<file path="src/rtl/alu_pkg.sv">
// ALU operation codes, op legality check and controller FSM encoding
// shared by the ALU-sharing controller and its clients.
package alu_pkg;

   localparam logic [3:0] ALU_AND = 4'd0;
   localparam logic [3:0] ALU_OR  = 4'd1;
   localparam logic [3:0] ALU_ADD = 4'd2;
   localparam logic [3:0] ALU_SUB = 4'd6;
   localparam logic [3:0] ALU_SLT = 4'd7;
   localparam logic [3:0] ALU_NOR = 4'd12;

   typedef enum logic [1:0] {
      IDLE = 2'd0,
      EXEC = 2'd1,
      RESP = 2'd2
   } ctrlStateT;

   // True for op codes the ALU implements; anything else is reported as an error.
   function automatic logic opLegal(input logic [3:0] op);
      case (op)
         ALU_AND, ALU_OR, ALU_ADD, ALU_SUB, ALU_SLT, ALU_NOR: opLegal = 1'b1;
         default:                                             opLegal = 1'b0;
      endcase
   endfunction

endpackage

</file>
<file path="src/rtl/rr_arbiter.sv">
// Combinational round-robin arbiter: the lowest requesting index at or after
// the pointer wins, wrapping to the lowest requesting index overall.
module rr_arbiter
#(
   parameter int N_REQ = 2,
   parameter int IDX_W = 1
)
(
   input  logic [N_REQ-1:0] req,
   input  logic [IDX_W-1:0] ptr,
   output logic [N_REQ-1:0] grant,
   output logic [IDX_W-1:0] grantIdx,
   output logic             anyReq
);

   localparam logic [N_REQ-1:0] ONE = N_REQ'(1);

   logic [N_REQ-1:0]            geMask;
   logic [N_REQ-1:0]            reqHi;
   logic [N_REQ-1:0]            pick;
   logic [IDX_W-1:0][N_REQ-1:0] idxMask;

   // geMask selects requesters at or after the pointer; idxMask[b] marks
   // the requester numbers whose binary index has bit b set.
   for (genvar gi = 0; gi < N_REQ; gi++) begin : gMask
      assign geMask[gi] = (gi >= int'(ptr));
      for (genvar gb = 0; gb < IDX_W; gb++) begin : gBit
         assign idxMask[gb][gi] = ((gi >> gb) & 1) != 0;
      end
   end

   // Prefer requests at/after the pointer, otherwise wrap; isolate lowest set bit.
   assign reqHi  = req & geMask;
   assign pick   = (|reqHi) ? reqHi : req;
   assign grant  = pick & ~(pick - ONE);
   assign anyReq = |req;

   // One-hot grant to binary index.
   for (genvar gb = 0; gb < IDX_W; gb++) begin : gIdx
      assign grantIdx[gb] = |(grant & idxMask[gb]);
   end

endmodule

</file>
<file path="src/rtl/alu_share_ctrl.sv">
// Shares one combinational ALU between N_REQ requesters: round-robin grant,
// registered operands, one ALU cycle, registered result held until consumed.
module alu_share_ctrl
   import alu_pkg::*;
#(
   parameter int WIDTH = 32,
   parameter int N_REQ = 2
)
(
   input  logic               clk,
   input  logic               rst_n,
   input  logic [N_REQ-1:0]   req_valid,
   output logic [N_REQ-1:0]   req_ready,
   input  logic [4*N_REQ-1:0] req_op,
   input  logic [WIDTH*N_REQ-1:0] req_a,
   input  logic [WIDTH*N_REQ-1:0] req_b,
   output logic [N_REQ-1:0]   rsp_valid,
   input  logic [N_REQ-1:0]   rsp_ready,
   output logic [WIDTH-1:0]   rsp_data,
   output logic               rsp_zero,
   output logic               rsp_err,
   output logic [3:0]         alu_sel,
   output logic [WIDTH-1:0]   alu_in1,
   output logic [WIDTH-1:0]   alu_in2,
   input  logic [WIDTH-1:0]   alu_out,
   input  logic               alu_zero
);

   localparam int IDX_W = (N_REQ > 1) ? $clog2(N_REQ) : 1;
   localparam logic [N_REQ-1:0] ONE_HOT0 = N_REQ'(1);
   localparam logic [IDX_W-1:0] LAST_IDX = IDX_W'(N_REQ - 1);

   ctrlStateT        stateReg;
   logic [IDX_W-1:0] ptrReg;
   logic [IDX_W-1:0] grantIdxReg;
   logic [3:0]       opReg;
   logic [WIDTH-1:0] aReg;
   logic [WIDTH-1:0] bReg;
   logic [N_REQ-1:0] rspValidReg;
   logic [WIDTH-1:0] rspDataReg;
   logic             rspZeroReg;
   logic             rspErrReg;
   logic             rstMeta;
   logic             rstSyncN;

   logic [N_REQ-1:0] arbGrant;
   logic [IDX_W-1:0] arbIdx;
   logic             arbAny;
   logic             accept;

   logic [3:0]       opArr [N_REQ];
   logic [WIDTH-1:0] aArr  [N_REQ];
   logic [WIDTH-1:0] bArr  [N_REQ];

   // Per-requester views of the packed request buses.
   for (genvar gi = 0; gi < N_REQ; gi++) begin : gSlice
      assign opArr[gi] = req_op[4*gi +: 4];
      assign aArr[gi]  = req_a[WIDTH*gi +: WIDTH];
      assign bArr[gi]  = req_b[WIDTH*gi +: WIDTH];
   end

   rr_arbiter #(
      .N_REQ (N_REQ),
      .IDX_W (IDX_W)
   ) uArb (
      .req      (req_valid),
      .ptr      (ptrReg),
      .grant    (arbGrant),
      .grantIdx (arbIdx),
      .anyReq   (arbAny)
   );

   // Reset asserts immediately but releases two clocks later, synchronously;
   // no request is accepted until the release has propagated.
   always_ff @(posedge clk or negedge rst_n) begin
      if (!rst_n) begin
         rstMeta  <= 1'b0;
         rstSyncN <= 1'b0;
      end else begin
         rstMeta  <= 1'b1;
         rstSyncN <= rstMeta;
      end
   end

   assign accept    = (stateReg == IDLE) && arbAny && rstSyncN;
   assign req_ready = accept ? arbGrant : '0;

   // The ALU sees the latched operands only while executing, zeros otherwise.
   assign alu_sel = (stateReg == EXEC) ? opReg : 4'd0;
   assign alu_in1 = (stateReg == EXEC) ? aReg  : '0;
   assign alu_in2 = (stateReg == EXEC) ? bReg  : '0;

   assign rsp_valid = rspValidReg;
   assign rsp_data  = rspDataReg;
   assign rsp_zero  = rspZeroReg;
   assign rsp_err   = rspErrReg;

   // Transaction FSM: accept and latch, run the ALU for one cycle, hold the response.
   always_ff @(posedge clk or negedge rst_n) begin
      if (!rst_n) begin
         stateReg    <= IDLE;
         ptrReg      <= '0;
         grantIdxReg <= '0;
         opReg       <= 4'd0;
         aReg        <= '0;
         bReg        <= '0;
         rspValidReg <= '0;
         rspDataReg  <= '0;
         rspZeroReg  <= 1'b0;
         rspErrReg   <= 1'b0;
      end else begin
         case (stateReg)
            IDLE: begin
               if (accept) begin
                  grantIdxReg <= arbIdx;
                  opReg       <= opArr[arbIdx];
                  aReg        <= aArr[arbIdx];
                  bReg        <= bArr[arbIdx];
                  ptrReg      <= (arbIdx == LAST_IDX) ? '0 : arbIdx + 1'b1;
                  stateReg    <= EXEC;
               end
            end
            EXEC: begin
               // Illegal ops report a zero result regardless of what the ALU returns.
               if (opLegal(opReg)) begin
                  rspDataReg <= alu_out;
                  rspZeroReg <= alu_zero;
               end else begin
                  rspDataReg <= '0;
                  rspZeroReg <= 1'b1;
               end
               rspErrReg   <= !opLegal(opReg);
               rspValidReg <= ONE_HOT0 << grantIdxReg;
               stateReg    <= RESP;
            end
            RESP: begin
               if (rsp_ready[grantIdxReg]) begin
                  rspValidReg <= '0;
                  stateReg    <= IDLE;
               end
            end
            default: stateReg <= IDLE;
         endcase
      end
   end

endmodule

</file>
<file path="config.mk">
export PLATFORM = ihp-sg13g2
export DESIGN_NAME = alu_share_ctrl
export DESIGN_NICKNAME = d
export VERILOG_FILES = /design/src/rtl/alu_pkg.sv /design/src/rtl/rr_arbiter.sv /design/src/rtl/alu_share_ctrl.sv
export SDC_FILE = /design/constraint.sdc
export NUM_CORES = 1
export LEC_CHECK = 0
export BUFFER_PORTS_ARGS = -buffer_cell sg13g2_buf_2
export CAP_MARGIN = 5
export CORE_ASPECT_RATIO = 0.6
export CORE_MARGIN = 20
export CORE_UTILIZATION = 49
export DETAILED_ROUTE_END_ITERATION = 10
export MAX_ROUTING_LAYER = Metal4
export PLACE_DENSITY = 0.83
export SLEW_MARGIN = 25
export SYNTH_ARGS = -nofsm -noshare
export SYNTH_HDL_FRONTEND = slang
export SYNTH_SLANG_ARGS = --single-unit
</file>
<file path="constraint.sdc">
create_clock -name clk -period 1.31 [get_ports clk]
set_input_delay 0.393 -clock clk [delete_from_list [all_inputs] [get_ports clk]]
set_output_delay 0.393 -clock clk [all_outputs]
set_load 0.05 [all_outputs]
</file>
# --- After elaboration in Yosys (flattened, before gate mapping) ---
# Cells that the tools add are included.
totals:
  register_bits: 110
  input_bits: 175
  output_inout_bits: 106
  word_cells: 68
classes:
  addsub: 2
  n_lt_le_gt_ge: 3
  n_eq_ne: 9
  shifts: 1
  muxes: 25
  n_bitwise: 4
  n_reduce_logical: 12
op_table:
  columns: ["cell", "n"]
  rows:
  - ["$mux 32", 9]
  - ["$mux 4", 4]
  - ["$eq 4x3->1 const B", 2]
  - ["$mux 2", 4]
  - ["$mux 1", 6]
  - ["$pmux 2 s3", 1]
  - ["$reduce_and 2->1", 3]
  - ["$reduce_or 6->1", 1]
  - ["$and 2x2->2", 2]
  - ["$eq 4x1->1 const B", 1]
  - ["$eq 4x2->1 const B", 1]
  - ["$eq 4x4->1 const B", 1]
  - ["$logic_not 4->1", 1]
  - ["$ne 2x2->1 const B", 2]
  - ["$pmux 2 s2", 1]
  - ["$reduce_or 2->1", 2]
  - ["$eq 2x1->1 const B", 1]
  - ["$eq 2x2->1 const B", 1]
  - ["$ge 2x2->1 const B", 1]
  - ["$logic_and 1x1->1", 2]
  - ["$logic_not 2->1", 1]
  - ["$lt 1x2->1 const B", 1]
  - ["$not 1->2", 1]
  - ["$not 2->2", 1]
  - ["6 further kinds", 6]

# --- Depth between registers and ports, before layout ---
# Gate-level depths: netlist of the first run.
depth:
  ltp_word: 11
  mapped_depth: 7
  mapped_depth_nobuf: 5

# --- Cells and area by module ---
# From an unflattened synthesis of the first run, not the netlist that was laid out.
hier_totals:
  hier_cells: 493
  hier_area_um2: 10750.9
modules_own_cells:
  columns: ["mod", "instances", "cells_per_inst", "area_per_inst_um2", "seq_area_each_um2"]
  rows:
  - ["alu_share_ctrl", 1, 487, 10701.9, 5388.8]
  - ["rr_arbiter", 1, 6, 49.0, 0.0]

# --- Worst setup path after synthesis of the first run ---
# OpenSTA, ideal clock, no wires.
synth_path:
  path_kind: "input to output"
  from: "input port req_valid[1]"
  to: "output port req_ready[1]"
  t_arrival_ns: 1.006
  required_ns: 0.917
  setup_slack_ns: -0.089
  cell_stages: 5
  path_buffers: 1
  path_cell_list: "or2_1 -> nand3_1 -> inv_4 -> buf_8 -> and2_1"
synth_between:
  elab_chain_len: 7
  word_cells_on_any_way: 10
  cone_classes: "add/sub (1); mux (2); bitwise (3); reduce/logical (4)"
synth_lines:
  columns: ["item", "line_no", "rtl"]
  rows:
  - ["from (decl)", "alu_share_ctrl.sv:12", "input logic [N_REQ-1:0] req_valid,"]
  - ["$and 2x2->2", "rr_arbiter.sv:33", "assign reqHi = req & geMask;"]
  - ["$reduce_or 2->1", "rr_arbiter.sv:34", "assign pick = (|reqHi) ? reqHi : req;"]
  - ["$mux 2", "rr_arbiter.sv:34", null]
  - ["$sub 2x1->2", "rr_arbiter.sv:35", "assign grant = pick & ~(pick - ONE);"]
  - ["$not 2->2", "rr_arbiter.sv:35", null]
  - ["$and 2x2->2", "rr_arbiter.sv:35", null]
  - ["$mux 2 (*)", "alu_share_ctrl.sv:86", "assign req_ready = accept ? arbGrant : '0;"]
  - ["to (decl)", "alu_share_ctrl.sv:13", "output logic [N_REQ-1:0] req_ready,"]
# Mark *: on every way between the ends. The rest lies on a longest branch, timed or not.

# --- Worst setup path after layout of the first run ---
layout_path:
  from: "register stateReg[0]"
  to: "output port alu_in1[19]"
layout_between:
  elab_chain_len: 2
layout_lines:
  columns: ["item", "line_no", "rtl"]
  rows:
  - ["from (decl)", "alu_share_ctrl.sv:33", "ctrlStateT stateReg;"]
  - ["from (signal assigned)", "alu_share_ctrl.sv:101", "stateReg <= IDLE;"]
  - ["from (signal assigned)", "alu_share_ctrl.sv:120", "stateReg <= EXEC;"]
  - ["from (signal assigned)", "alu_share_ctrl.sv:134", "stateReg <= RESP;"]
  - ["$eq 2x1->1", "alu_share_ctrl.sv:90", "assign alu_in1 = (stateReg == EXEC) ? aReg : '0;"]
  - ["$mux 32", "alu_share_ctrl.sv:90", null]
  - ["to (decl)", "alu_share_ctrl.sv:23", "output logic [WIDTH-1:0] alu_in1,"]
# No other way between the ends.

==> impl_metrics.ini, run 1 <==
[run_status]
outcome = finished with violations
violations = max-fanout violations, negative setup slack

[worst_setup_path]
crit_fanout = 8
rr_startpoint = stateReg[0]
cp.arrival_ps = 1090
crit_path_end_kind = output port
cpPeakStageDelay_ps = 180
path_buf_inv = 4
cp.required_ps = 920
crit_chain = nor2b_2 > buf_8 > buf_16 > buf_8 > and2_1 > buf_8
critPathKind = register to output port
crit_family = buffers and inverters
cpMostUsedCell = buf_8
cp_slowest_cell = dfrbpq_1
cp-start-kind = register
startpoint = stateReg[0]

[job]
cap_violations = 0

[clock_tree]
cts_tree = built
numCtsBuffers = 17
clock_sinks = 110
htreeDepth = 4
clock-root-buffer = buf_8
clock_path_buffers = 2
path_clk_slew_ps = 30
cts_hold_buf = 0
clkLatencyLatePin_ps = 300

[pwr]
leakage_nw = 452
power.density_nw_per_um2 = 1070
vdd.ir_drop.worst_v = 0.0290
power_mw = 16.1

[placed_design]
hpwl_um = 23500
routabilityCongestion = 0.794
portBuffers = 280

[synth]
synth_top_area_share_pct = 53.9
synth_area_um2 = 9990
synth_nets = 740
synth_common_cells = nand2_1 (136), dfrbpq_1 (110), nand3_1 (72), and2_1 (71), mux2_1 (66)
syn_inst = 565
ys_top_cells_by_area = dfrbpq_1 (54%), mux2_1 (12%), nand2_1 (9.9%), nand3_1 (6.5%), and2_1 (6.4%)
synth_flop_cell = dfrbpq_1
synth_cell_types = 24
ys_warn_count = 1
ys_ff_latch = 110
synth.avg_cell_area_um2 = 17.7
seq_area_frac_synth_pct = 53.9
synth_top_cell_by_area = dfrbpq_1
yosysMostFrequentCell = nand2_1

[sta]
setup_violations = 70
finalCriticalPeriod_ps = 1490
worst_pin_slew_ps = 223
slew_violations = 0
skew_ps = 6.90
setup_ws_ps = -176
slew_headroom_pct = 91.1
drv_fanout = 1
fmax_mhz = 673
rsz0062_at_grt = yes
final_hold_viol_count = 0
post-route-period-util_pct = 113

[global_routing]
track_usage_pct = 16.1
grt_max_degree = 17
overflow = 0
grt_pass1_vias = 5824
grt_pass1_wl_um = 43500
antenna_found_initial = 0

[cells_and_area]
fin_util_pct = 77.2
diodes = 0
drive_gt1_share_pct = 40.1
layout.nets = 1101
area_growth_pct = 50.3

[floorplan]
pin_count = 281
taps = 0
die_y_um = 151
rows = 28
fp.dieW_um = 224
die_area_um2 = 33800
coreArea_um2 = 19500
start_util_pct = 51.4

[routing]
drtIter0Drc = 283
ant_nets = 0
wirelength_um = 29800
first_pass_iters = 4
drc_errors = 0
via_per_inst = 5.81
vias = 5377
wl_per_cell_um = 32.2

[hold_path]
hold_class = register to register
worstHoldStart = rstMeta
[final timing paths]
check	endpoint	slack [ps]	cells past startpoint
setup / recovery	alu_in1[19]	-180	6
hold / removal	rstSyncN	190	0
setup reg to reg	rsp_data[24]	90	7
hold reg to reg	rstSyncN	190	0
max in group asynchronous	rsp_data[26]	500	3
min in group asynchronous	bReg[17]	500	2
[cell usage in the layout (no fill, tap or decap), types with 4 or more instances in the layout]
| cell | count |
|---|---|
| nand2b_1 | 6 |
| mux2_1 | 66 |
| a21oi_1 | 35 |
| buf_1 | 55 |
| nand2_1 | 136 |
| and2_1 | 54 |
| nand3_1 | 72 |
| buf_2 | 237 |
| dfrbpq_1 | 109 |
| o21ai_1 | 4 |
| a21o_1 | 4 |
| inv_1 | 4 |
| and2_2 | 17 |
| buf_8 | 66 |
| buf_4 | 23 |
| buf_16 | 23 |
[flip-flops by register name (all words and copies together), names as in the netlist]
| signal | flops |
|---|---|
| grantIdxReg | 1 |
| aReg | 32 |
| rsp_data | 32 |
| bReg | 32 |
| rstSyncN | 1 |
| opReg | 4 |
| ptrReg | 1 |
| rsp_err | 1 |
| rsp_zero | 1 |
| rsp_valid | 2 |
| stateReg | 2 |
| rstMeta | 1 |
[routing by layer]
metal   GRT usage [%]  wire length (µm)  vias to the layer above  share of wire, %
Metal3           18.7             13500                      141                45
Metal2           28.5             15200                     2553                51
Metal5              -                 0                        -                 0
Metal1              -                 -                     2683                 -
Metal4          0.340              1040                        0               3.5
[logic make-up after synthesis]
| group | count (synthesis) | synth area share, % |
|---|---|---|
| compound gates | 45 | 4.34 |
| buf+inv | 48 | 5.30 |
| flops | 110 | 53.9 |
| mux | 66 | 12.0 |
| other cells | 1 | 0.0726 |
| simple gates | 295 | 24.4 |
[cell type report]
type / instances / area [µm²]
timing repair buffer: 387 / 4730
inverter: 3 / 21.8
tie: 1 / 7.26
clock buffer: 17 / 749
multi-input combinational: 406 / 4100
sequential: 110 / 5390
fill: 724 / 4440
clock inverter: 2 / 10.9
[per-stage QoR]
step / instances / TNS (ps) / hold slack, ps / worst slack [ps] / area [µm²]
CTS: 923 / -10040 / 196 / -179 / 14900
detailed placement: 901 / -3560 / 188 / -120 / 13000
global route: 926 / -13860 / 200 / -248 / 15000
global placement: 899 / -1570 / 187 / -66.7 / 13000
finish: 926 / -9850 / 195 / -176 / 15000
floorplan: 565 / -27.8 / 184 / -27.8 / 10000
[report_power, final]
part,switching [mW],internal (mW)
clock,0.942,1.83
sequential,0.616,6.79
combinational,3.29,2.63
total,4.84,11.3
[what timing repair did]
action                                  in CTS  in global routing
pin swaps                                    7                  2
endpoints found under the setup margin      76                 77
setup buffers                                3                  5
gates resized for setup                    148                 24
Note: power is estimated with default switching activity, not from simulation.
==> run 2: changes to the inputs <==
--- a/config.mk
+++ b/config.mk
@@ -12,7 +12,7 @@
 export CORE_UTILIZATION = 49
 export DETAILED_ROUTE_END_ITERATION = 10
 export MAX_ROUTING_LAYER = Metal4
-export PLACE_DENSITY = 0.83
+export PLACE_DENSITY_LB_ADDON = 0.25
 export SLEW_MARGIN = 25
 export SYNTH_ARGS = -nofsm -noshare
 export SYNTH_HDL_FRONTEND = slang
==> run 2 against run 1 <==
Against the previous run: the flow still finishes with violations (max-fanout violations, negative setup slack); hold slack better by 4.9 ps; final cell count down 0.32%; maximum frequency is 1.5% lower; utilization is 0.69 points higher; register-to-register slack lost 40 ps; worst setup slack got worse by 22 ps; wire length is 2.5% lower; final area increased by 0.89%; flip-flop and latch count unchanged; combinational power up 1%; clock power is essentially flat.
==> impl_metrics.ini, run 2 (synthesized netlist as in run 1, its figures left out) <==
[run_status]
outcome = finished with violations
violations = max-fanout violations, negative setup slack

[placed_design]
hpwl_um = 23000
portBuffers = 280
routabilityCongestion = 0.794

[cells_and_area]
layout.nets = 1098
drive_gt1_share_pct = 39.9
fin_util_pct = 77.9
diodes = 0
area_growth_pct = 51.6
final_cell_mix = buf_2 (228), nand2_1 (136), dfrbpq_1 (108)
final_common_cell = buf_2

[floorplan]
die_area_um2 = 33800
coreArea_um2 = 19500
rows = 28
die_y_um = 151
taps = 0
start_util_pct = 51.4
pin_count = 281
fp.dieW_um = 224

[routing]
wl_metal4_um = 406
ant_nets = 0
metal3WireLength_um = 12500
via_per_inst = 5.71
wl_per_cell_um = 31.5
drt-metal2-wl_um = 16200
drc_errors = 0
first_pass_iters = 5
drtIter0Drc = 308
vias = 5269
wirelength_um = 29000

[clock_tree]
clkLatencyLatePin_ps = 300
clock_path_buffers = 2
htreeDepth = 4
cts_hold_buf = 0
cts_tree = built
path_clk_slew_ps = 30
clock_sinks = 110
numCtsBuffers = 17
clock-root-buffer = buf_8

[global_routing]
track_usage_pct = 15.8
grt_pass1_vias = 5784
grt_pass1_wl_um = 42900
overflow = 0
antenna_found_initial = 0
grt_max_degree = 17

[pwr]
power.density_nw_per_um2 = 1070
vdd.ir_drop.worst_v = 0.0247
leakage_nw = 443

[worst_setup_path]
r2r_cells = 10
crit_fanout = 8
cp-start-kind = register
critPathKind = register to output port
cp.arrival_ps = 1110
cp.required_ps = 920
crit_path_end_kind = output port

[sta]
skew_ps = 4.23
slew_headroom_pct = 90.7
finalCriticalPeriod_ps = 1510
setup_ws_ps = -198
fmax_mhz = 663
final_hold_viol_count = 0
post-route-period-util_pct = 115
drv_fanout = 1
timing.hold.ws_ps = 199
worst_pin_slew_ps = 233
setup_violations = 70
rsz0062_at_grt = yes
slew_violations = 0

[hold_path]
hold-path-cell-count = 0
hold_class = register to register

[job]
cap_violations = 0
[run 2: cell count changes in the layout (fill, tap and decap cells not counted)]
cell	before	now
buf_1	55	56
buf_16	23	20
buf_2	237	228
buf_4	23	6
buf_8	66	91
dfrbpq_1	109	108
dfrbpq_2	1	2
[run 2: final cells by class]
| cell class | instances | area (µm²) |
|---|---|---|
| clock buffer | 17 | 749 |
| clock inverter | 2 | 10.9 |
| fill | 764 | 4310 |
| inverter | 3 | 21.8 |
| multi-input combinational | 406 | 4100 |
| sequential | 110 | 5390 |
| tie | 1 | 7.26 |
| timing repair buffer | 384 | 4870 |
[run 2: power by group]
group	total, mW	switching (mW)	internal, mW
Combinational	6.00	3.28	2.72
Clock	2.76	0.929	1.83
Sequential	7.39	0.601	6.79
[run 2: per-stage QoR]
step / cells / power [mW] / setup WS, ps / area, µm² / TNS, ps
detailed placement: 898 / 12.4 / -175 / 13000 / -6910
floorplan: 565 / 10.7 / -27.8 / 10000 / -27.8
finish: 923 / 16.2 / -198 / 15200 / -10210
global route: 923 / 16.8 / -273 / 15200 / -15140
CTS: 920 / 16.0 / -204 / 15000 / -10760
global placement: 897 / 12.3 / -71.6 / 13000 / -1570
[run 2: routing by layer]
| layer | up-vias | GRT usage [%] | part of all wire [%] |
|---|---|---|---|
| Metal3 | 80 | 17.6 | 43 |
| Metal2 | 2505 | 29.0 | 56 |
| Metal1 | 2684 | - | - |
| Metal4 | 0 | 0.190 | 1.4 |
| Metal5 | - | - | 0 |
[run 2: critical path, stage by stage, from the launching register on]
cell and delay, ps:
dfrbpq_2 200, nor2b_2 150, buf_8 120, buf_16 80, buf_16 60, and2_2 110
buf_8 90
[run 2: timing repair]
action                                 4_1_cts  5_1_grt
pin swaps                                   20        4
endpoints found under the hold margin        0        0
resized for setup                          175       29
setup buffers                                3        3
setup endpoints to repair                  105      104
[run 2: path summary, 6_finish.rpt]
kind,from,end,slack (ps)
max,stateReg[0],alu_in2[21],-200
min,rstMeta,rstSyncN,200
max reg2reg,stateReg[0],aReg[0],50
min reg2reg,rstMeta,rstSyncN,200
max in group asynchronous,rst_n,bReg[5],510
min in group asynchronous,rst_n,rsp_data[24],440
